--- src/rtl/traffic_timebase_if.sv ---
// Bundle between the traffic timebase and the light controller it feeds.
// The controller uses the master side and the timebase uses the slave side.
interface traffic_timebase_if;
  logic        btn_raw;
  logic        recount;
  logic [10:0] count;
  logic        pass;
  logic        sat;

  modport master (
    output btn_raw,
    output recount,
    input  count,
    input  pass,
    input  sat
  );

  modport slave (
    input  btn_raw,
    input  recount,
    output count,
    output pass,
    output sat
  );
endinterface

--- src/rtl/traffic_timebase.sv ---
// Pedestrian button debounce/pulse stage plus the saturating phase timebase.
// Optional pass lockout window is enabled by defining TRAFFIC_PASS_LOCKOUT_EN.
module traffic_timebase #(
  parameter int unsigned PRESCALE     = 1,
  parameter int unsigned DEBOUNCE_LEN = 4,
  parameter int unsigned LOCKOUT_CYC  = 2048
) (
  input logic               clk_i,
  input logic               rst_ni,
  traffic_timebase_if.slave bus
);

  localparam logic [15:0] PreLast  = 16'(PRESCALE - 1);
  localparam logic [7:0]  DbcLast  = 8'(DEBOUNCE_LEN - 1);
  localparam logic [10:0] CountMax = 11'h7FF;

  logic        sync1_q;
  logic        sync2_q;
  logic        db_q;
  logic        db_d;
  logic [7:0]  dbCnt_q;
  logic [7:0]  dbCnt_d;
  logic        dbDly_q;
  logic        dbRise;
  logic        pass_q;
  logic        pass_d;
  logic [15:0] preCnt_q;
  logic [15:0] preCnt_d;
  logic [10:0] count_q;
  logic [10:0] count_d;
  logic        sat_q;
  logic        sat_d;
  logic        tick;

  // Two-flop synchronizer; only the second stage feeds the debouncer.
  always_ff @(posedge clk_i or negedge rst_ni) begin
    if (!rst_ni) begin
      sync1_q <= 1'b0;
      sync2_q <= 1'b0;
    end else begin
      sync1_q <= bus.btn_raw;
      sync2_q <= sync1_q;
    end
  end

  always_comb begin
    db_d    = db_q;
    dbCnt_d = dbCnt_q;
    if (sync2_q == db_q) begin
      dbCnt_d = '0;
    end else if (dbCnt_q == DbcLast) begin
      db_d    = sync2_q;
      dbCnt_d = '0;
    end else begin
      dbCnt_d = dbCnt_q + 8'd1;
    end
  end

  always_ff @(posedge clk_i or negedge rst_ni) begin
    if (!rst_ni) begin
      db_q    <= 1'b0;
      dbCnt_q <= '0;
      dbDly_q <= 1'b0;
    end else begin
      db_q    <= db_d;
      dbCnt_q <= dbCnt_d;
      dbDly_q <= db_q;
    end
  end

  // Rising edge of the registered level, so pass lands one edge after db flips.
  assign dbRise = db_q & ~dbDly_q;

`ifdef TRAFFIC_PASS_LOCKOUT_EN
  localparam int unsigned LockW = (LOCKOUT_CYC > 1) ? $clog2(LOCKOUT_CYC) : 1;
  localparam logic [LockW-1:0] LockLoad = LockW'(LOCKOUT_CYC - 1);

  logic [LockW-1:0] lockCnt_q;
  logic [LockW-1:0] lockCnt_d;

  always_comb begin
    pass_d    = dbRise && (lockCnt_q == '0);
    lockCnt_d = lockCnt_q;
    if (pass_d) begin
      lockCnt_d = LockLoad;
    end else if (lockCnt_q != '0) begin
      lockCnt_d = lockCnt_q - 1'b1;
    end
  end

  always_ff @(posedge clk_i or negedge rst_ni) begin
    if (!rst_ni) begin
      lockCnt_q <= '0;
    end else begin
      lockCnt_q <= lockCnt_d;
    end
  end
`else
  logic unusedLockout;
  assign unusedLockout = ^LOCKOUT_CYC;
  assign pass_d        = dbRise;
`endif

  assign tick = (preCnt_q == PreLast);

  // Restart beats a coincident tick; the count saturates rather than wrapping.
  always_comb begin
    preCnt_d = preCnt_q + 16'd1;
    count_d  = count_q;
    if (bus.recount) begin
      preCnt_d = '0;
      count_d  = '0;
    end else if (tick) begin
      preCnt_d = '0;
      if (count_q != CountMax) begin
        count_d = count_q + 11'd1;
      end
    end
    sat_d = (count_d == CountMax);
  end

  always_ff @(posedge clk_i or negedge rst_ni) begin
    if (!rst_ni) begin
      preCnt_q <= '0;
      count_q  <= '0;
      sat_q    <= 1'b0;
      pass_q   <= 1'b0;
    end else begin
      preCnt_q <= preCnt_d;
      count_q  <= count_d;
      sat_q    <= sat_d;
      pass_q   <= pass_d;
    end
  end

  assign bus.count = count_q;
  assign bus.pass  = pass_q;
  assign bus.sat   = sat_q;

endmodule

--- src/flat_wrapper.sv ---
// flat-port wrapper written by rule: the top's interface ports become plain ports
module traffic_timebase_flat 
#(
  parameter int unsigned PRESCALE     = 1,
  parameter int unsigned DEBOUNCE_LEN = 4,
  parameter int unsigned LOCKOUT_CYC  = 2048
)
  (clk_i, rst_ni, bus_btn_raw, bus_recount, bus_count, bus_pass, bus_sat);
  traffic_timebase_if bus_i ();
  input logic clk_i;
  input logic rst_ni;
  input wire logic [$bits(bus_i.btn_raw)-1:0] bus_btn_raw;
  input wire logic [$bits(bus_i.recount)-1:0] bus_recount;
  output wire logic [$bits(bus_i.count)-1:0] bus_count;
  output wire logic [$bits(bus_i.pass)-1:0] bus_pass;
  output wire logic [$bits(bus_i.sat)-1:0] bus_sat;
  assign bus_i.btn_raw = bus_btn_raw;
  assign bus_i.recount = bus_recount;
  assign bus_count = bus_i.count;
  assign bus_pass = bus_i.pass;
  assign bus_sat = bus_i.sat;
  traffic_timebase #(.PRESCALE(PRESCALE), .DEBOUNCE_LEN(DEBOUNCE_LEN), .LOCKOUT_CYC(LOCKOUT_CYC)) u_core (.clk_i(clk_i), .rst_ni(rst_ni), .bus(bus_i));
endmodule
--- config.mk ---
export PLATFORM = asap7
export DESIGN_NAME = traffic_timebase_flat
export DESIGN_NICKNAME = d
export VERILOG_FILES = /design/src/rtl/traffic_timebase_if.sv /design/src/rtl/traffic_timebase.sv /design/src/flat_wrapper.sv
export SDC_FILE = /design/constraint.sdc
export NUM_CORES = 1
export LEC_CHECK = 0
export BUFFER_PORTS_ARGS = -buffer_cell BUFx4_ASAP7_75t_R
export CAP_MARGIN = 0
export CORE_ASPECT_RATIO = 0.75
export CORE_MARGIN = 1
export CORE_UTILIZATION = 30
export CORNER = TC
export CTS_CLUSTER_SIZE = 24
export DETAILED_ROUTE_END_ITERATION = 7
export PLACE_DENSITY_LB_ADDON = 0.1
export SLEW_MARGIN = 5
export SYNTH_ARGS = -nofsm -noshare
export SYNTH_HDL_FRONTEND = slang
export SYNTH_SLANG_ARGS = --single-unit
export TNS_END_PERCENT = 20
--- constraint.sdc ---
# times in ps, capacitances in fF
create_clock -name clk_i -period 380 [get_ports clk_i]
set_input_delay 95 -clock clk_i [delete_from_list [all_inputs] [get_ports clk_i]]
set_output_delay 95 -clock clk_i [all_outputs]
set_load 10 [all_outputs]
==> results.md, run 1 <==
- Placer congestion estimate: 0.5493
- Initial detailed-routing violation count: 55
- P_leak: 27.17 nW
- Levels on crit path: 6
- Vias in the first global route: 1,865
- Crit end category: flop
- Bufs and invs on worst path: 0
- Final Worst Setup Slack: approximately 36 ps
- Gr ovfl total: 0
- VDD IR-drop max: approximately 1.6 mV
- Final setup fails: 0
- Vias/cell: about 6.3
- DRC: 0
- Worst slew margin: a little under 70%
- Min-Delay Path Depth: 1
- Final Hold Viols: 0
- Fmax: ~2900 MHz
- H-tree depth: 2
- Root buffer cell: BUFx4
- Inserted Clock Buffers: 5
- Layout area overhead: 20.10%
- Critical Path Most Common Cell: OR5x1
- FF+latch count, synth: between 40 and 50
- Hold-fix buffers, CTS: 0
- Cell count of the worst reg-to-reg path: 6
- Fin cells: 328
- Post_cts resized: 0
- Worst-path fanout max: 4
- Die Ht: about 11 µm
- Fin crit share: between 90% and 100%
- Fin util: a little under two fifths
- Dpl cell area: 36.11 µm²
- Post-route ant nets: 0
- Wire length on M3: between 200 and 250 µm
- Wire per inst: 1.707 µm
- Post-synthesis sequential area ratio: about half
- Placed instance count: 320
- Core footprint: a little over 100 µm²
- Worst-Skew Late Latency: ~57 ps
- Worst slack, placed: 39.75 ps
- Critical path launch point type: flop
- Setup TNS: 0 ps
- Synth warn: 1
- Clk pin slew, worst setup/hold paths: 23 ps
- Fin nets: approximately 270
- Slowest CP cell: DFFASRHQNx1
- Gr usage total: under 10%
- Starting density of the core: 30.66%
- First-pass GRT wire length: 910 µm
- Dominant cell type by area after synthesis: DFFASRHQNx1
- Worst R2R Setup Slack: between 30 and 40 ps
- Skew final: 3.804 ps
- Core Rows: 32
- Synth Cell Area: 30.90 µm²
- Post-synthesis cell count: 201
- Drt total wl: between 500 and 600 µm
- Port Buffers: 16
- Fraction of layout cells with a size suffix above 1: about 27%
- Slowest stage delay, CP: between 70 and 80 ps
- Post-DP HPWL: 401.2 µm
- Worst Hold Class: input port to flop
- Power Dens Cells: 8037 mW/mm²
- Max cap viols: 0
- Largest net degree at the start of global routing: 42
- Fill cells: 492
- Detailed-route via count: between 2,000 and 2,500
- Clock Sink Count: 41
- M2 wire length: between 200 and 300 µm
- Setup Buffers After CTS: 0
- Status: completed
- Drt first pass iters: 2
- Antenna cell count: 0
- Worst Path Arrival: between 300 and 400 ps
- Req. time, crit path: 420 ps
- Crit Path Category: flop to flop
- Crit-path cells: OR5x1, OR5x1, OR4x1, OR3x1, XOR2x2, AND2x2
- Die Span X: approximately 14 µm
- Post-synth top area share: 50.31%
- Clock Tree Buf Depth: 2
- RSZ-0062 raised after global routing: no
- Library cells used by synthesis: 27
- Measured slew at the worst slew-check pin: between 100 and 150 ps
- M4 wire length: approximately 34 µm
- Top delay family on crit path: simple AND/OR/NAND/NOR gates
- Syn_area_per_cell: ~0.15 µm²
- Minimum clock period: 343.7 ps
- Die area: between 100 and 150 µm²
- Design area: about 37 µm²
- CTS tree: done
- IO Count: 17
- Fin. max-slew vios: 0
- Main area contributors after synthesis: DFFASRHQNx1, AND3x1, NAND2x1
-- state kept, by name (all words and copies together) (netlist names) --
name / count
u_core.dbDly_q: 1
u_core.dbCnt_q: 8
u_core.bus.sat: 1
u_core.db_q: 1
u_core.sync1_q: 1
u_core.bus.pass: 1
u_core.bus.count: 11
u_core.sync2_q: 1
u_core.preCnt_q: 16
-- cell families (layout without fill, tap and decap cells) --
logic type      after synthesis  count (layout)  synth area share (%)
xor+xnor                     10              10                 5.191
simple gates                102             102                 31.01
compound gates               20              20                 8.306
buf+inv                      27              50                 5.050
flops                        41              41                 50.31
other cells                   1              41                0.1416
-- synthesized netlist by cell type (all sizes together) --
cell	count
OR5	5
AND3	20
TIEHI	1
OA21	2
AND4	8
AOI211	5
INV	17
OAI21	6
OR3	14
XNOR2	3
NOR3	1
AO21	1
AOI21	4
BUF	10
DFFASRHQN	41
AND5	5
OR2	8
NAND2	16
NOR2	5
OR4	8
AND2	12
XOR2	7
OA211	2
-- cell usage in the layout, fill, tap and decap left out, types with 6 or more instances in the layout --
| cell type | netlist | routed |
|---|---|---|
| AND2x2 | 12 | 12 |
| BUFx4 | 0 | 21 |
| TIEHIx1 | 1 | 41 |
| XOR2x2 | 7 | 7 |
| INVx1 | 17 | 17 |
| DFFASRHQNx1 | 41 | 41 |
| NAND2x1 | 16 | 16 |
| OR3x1 | 14 | 14 |
| OR2x2 | 8 | 8 |
| AND3x1 | 19 | 19 |
| BUFx3 | 3 | 9 |
| OAI21x1 | 6 | 6 |
| AND4x1 | 8 | 8 |
-- where the power goes --
part / internal, mW / switching, mW / total (mW)
registers: 0.100 / 0.0141 / 0.114
clock network: 0.0484 / 0.0419 / 0.0903
logic: 0.0371 / 0.0565 / 0.0936
total: 0.186 / 0.113 / 0.298
-- worst paths after layout --
check | start | end
max in group asynchronous | rst_ni | u_core.preCnt_q[14]
worst max-delay path | u_core.preCnt_q[3] | u_core.preCnt_q[15]
worst min-delay path | bus_btn_raw | u_core.sync1_q
worst min register to register | u_core.sync1_q | u_core.sync2_q
worst max register to register | u_core.preCnt_q[3] | u_core.preCnt_q[15]
min in group asynchronous | rst_ni | u_core.bus.count[8]
-- layout make-up --
type | count | area [µm²] | area share [%]
timing repair buffer | 25 | 2.420 | 6.523
sequential | 41 | 15.54 | 41.89
tie | 41 | 1.793 | 4.833
clock buffer | 8 | 0.9914 | 2.672
tap | 64 | 1.866 | 5.029
inverter | 17 | 0.7436 | 2.004
multi-input combinational | 132 | 13.75 | 37.05
-- per-stage QoR --
stage / hold WS [ps] / total power [mW]
detailed placement: 47.54 / 0.2112
global placement: 47.49 / 0.2111
finish: 44.40 / 0.2982
CTS: 42.06 / 0.3018
global route: 39.88 / 0.3103
floorplan: 46.63 / 0.1884
-- per-layer routing --
layer | share of wire (%) | GRT usage, % | up-vias
M7 | 0 | 0 | -
M6 | 0 | 0 | 0
M5 | 2.5 | 1.440 | 0
M4 | 6.1 | 1.634 | 16
M3 | 43 | 8.483 | 87
M2 | 48 | 12.51 | 1197
M1 | - | - | 781
Power figures use the tool's default switching activity.
==> run 2: changes to the inputs <==
Clock period 380 ps to 295 ps, I/O delays scaled along.
==> results.md, run 2 (synthesis gave the netlist of run 1 again) <==
- Gr usage total: between 5 and 6%
- Drt total wl: about 610 µm
- M4 wire length: around 38 µm
- Critical path launch point type: flop
- Multi-input gate area: between 10 and 15 µm²
- Skew final: about 3.4 ps
- RSZ-0062 raised after global routing: yes
- Worst-Skew Late Latency: ~57 ps
- Min-Delay Path Depth: 1
- Worst Path Arrival: 347 ps
- Wire per inst: between 1.5 and 2 µm
- Fin crit share: 103.8%
- Vias in the first global route: 1,997
- Die area: around 150 µm²
- Antenna cell count: 0
- Core Rows: 32
- Max reg flops: 16
- Largest net degree at the start of global routing: 42
- Design area: between 40 and 50 µm²
- Drt first pass iters: 2
- Power Dens Cells: slightly above 10,000 mW/mm²
- Clk pin slew, worst setup/hold paths: 25 ps
- P_leak: 35.39 nW
- Crit-path cells: OR5x1, OR5x1, OR4x1, OR3x1, XOR2x2, AND2x2
- Starting density of the core: a little under a third
- Root buffer cell: BUFx4
- Largest register by flop count: u_core.preCnt_q
- Fill cells: just over 500
- IO Count: 17
- Vias/cell: between 6 and 7
- Minimum clock period: ~300 ps
- Fraction of layout cells with a size suffix above 1: ~38%
- Failing checks: setup timing
- Slowest stage delay, CP: around 63 ps
- Req. time, crit path: 336 ps
- M2 wire length: roughly 300 µm
- Detailed-route via count: roughly 2,300
- Initial detailed-routing violation count: 34
- Worst slack, placed: -41.59 ps
- Max cap viols: 0
- Setup TNS: -20.89 ps
- Slowest CP cell: DFFASRHQNx1
- Fmax: 3266 MHz
- Final Worst Setup Slack: -11.23 ps
- Most frequent cells in the layout: BUFx3, DFFASRHQNx1, TIEHIx1
- Post-route ant nets: 0
- Hold-fix buffers, CTS: 0
- Port Buffers: 16
- Critical Path Most Common Cell: OR5x1
- Placer congestion estimate: 0.5371
- Wire length on M3: 266 µm
- Clock Sink Count: between 40 and 50
- Gr ovfl total: 0
- Commonest non-fill, non-tap cell in the layout: BUFx3
- FF+latch area: 15.54 µm²
- Fin nets: between 300 and 400
- Dpl cell area: a little under 40 µm²
- Die Ht: roughly 11 µm
- Status: complete, but fails checks
- VDD IR-drop max: ~2.4 mV
- H-tree depth: 2
- Crit Path Category: flop to flop
- Final Hold Viols: 0
- Worst Hold Class: input port to flop
- Fin. max-slew vios: 0
- CTS tree: done
- Inserted Clock Buffers: 5
- Post-DP HPWL: 442.6 µm
- Die Span X: between 10 and 15 µm
- Core footprint: 100.8 µm²
- DRC: 0
- Final setup fails: 2
- Crit end category: flop
- Worst-path fanout max: 2
- Clock Tree Buf Depth: 2
- Measured slew at the worst slew-check pin: 107.8 ps
- Total power: around 0.42 mW
- First-pass GRT wire length: 970 µm
- Layout area overhead: 32.23%
- Cell count of the worst reg-to-reg path: 6
- Worst slew margin: 66.31%
-- run 2: changes by cell type in the layout (fill, tap and decap cells not counted) --
cell / previous run / this run
BUFx3: 9 / 50
AND4x1: 8 / 6
AND4x2: 0 / 2
BUFx8: 0 / 2
BUFx10: 2 / 1
BUFx2: 1 / 0
NAND2x1: 16 / 15
NAND2x2: 0 / 1
-- run 2: stage by stage --
step	utilization, %	hold slack [ps]	instances
global placement	38.87	46.95	355
CTS	40.52	20.28	369
floorplan	-	46.63	241
global route	40.54	17.85	369
finish	40.54	21.75	369
detailed placement	38.87	47.26	355
-- run 2: per-layer routing --
metal  up-vias  share of wire [%]  global-route usage, %
M1         863                  -                      -
M2        1289                 48                  13.59
M3          89                 44                  8.809
M4          19                6.2                  1.819
M5           0                2.1                  1.234
M6           0                  0                      0
M7           -                  0                      0
-- run 2: final timing paths --
path	slack [ps]	endpoint	start
worst max register to register	-11	u_core.preCnt_q[15]	u_core.preCnt_q[4]
min in group asynchronous	29	u_core.bus.count[5]	rst_ni
worst min register to register	46	u_core.sync2_q	u_core.sync1_q
worst min-delay path	22	u_core.sync1_q	bus_btn_raw
worst max-delay path	-11	u_core.preCnt_q[15]	u_core.preCnt_q[4]
max in group asynchronous	233	u_core.preCnt_q[4]	rst_ni
-- run 2: worst max-delay path: cells and delay by family, from the launching register on --
kind          cells  cell delay (ps)
flops             1               63
simple gates      5              192
xor+xnor          1               35
-- run 2: where the power goes --
part | switching [mW] | total, mW | internal (mW)
clock | 0.0554 | 0.123 | 0.0674
sequential | 0.00984 | 0.139 | 0.129
combinational | 0.0883 | 0.160 | 0.0719
-- run 2: area by class of cell --
class	instances	share of cell area [%]
flip-flops and latches	41	38.04
tie cells	41	4.390
well taps	64	4.568
inverters	17	1.820
repair buffers	66	14.70
multi-input cells	132	33.87
clock buffers	8	2.605
-- run 2: timing repair --
| item | in CTS | in global routing |
|---|---|---|
| endpoints found under the setup margin | 6 | 4 |
| setup buffers | 6 | 0 |
| pin swaps | 10 | 1 |
| resized for setup | 2 | 1 |
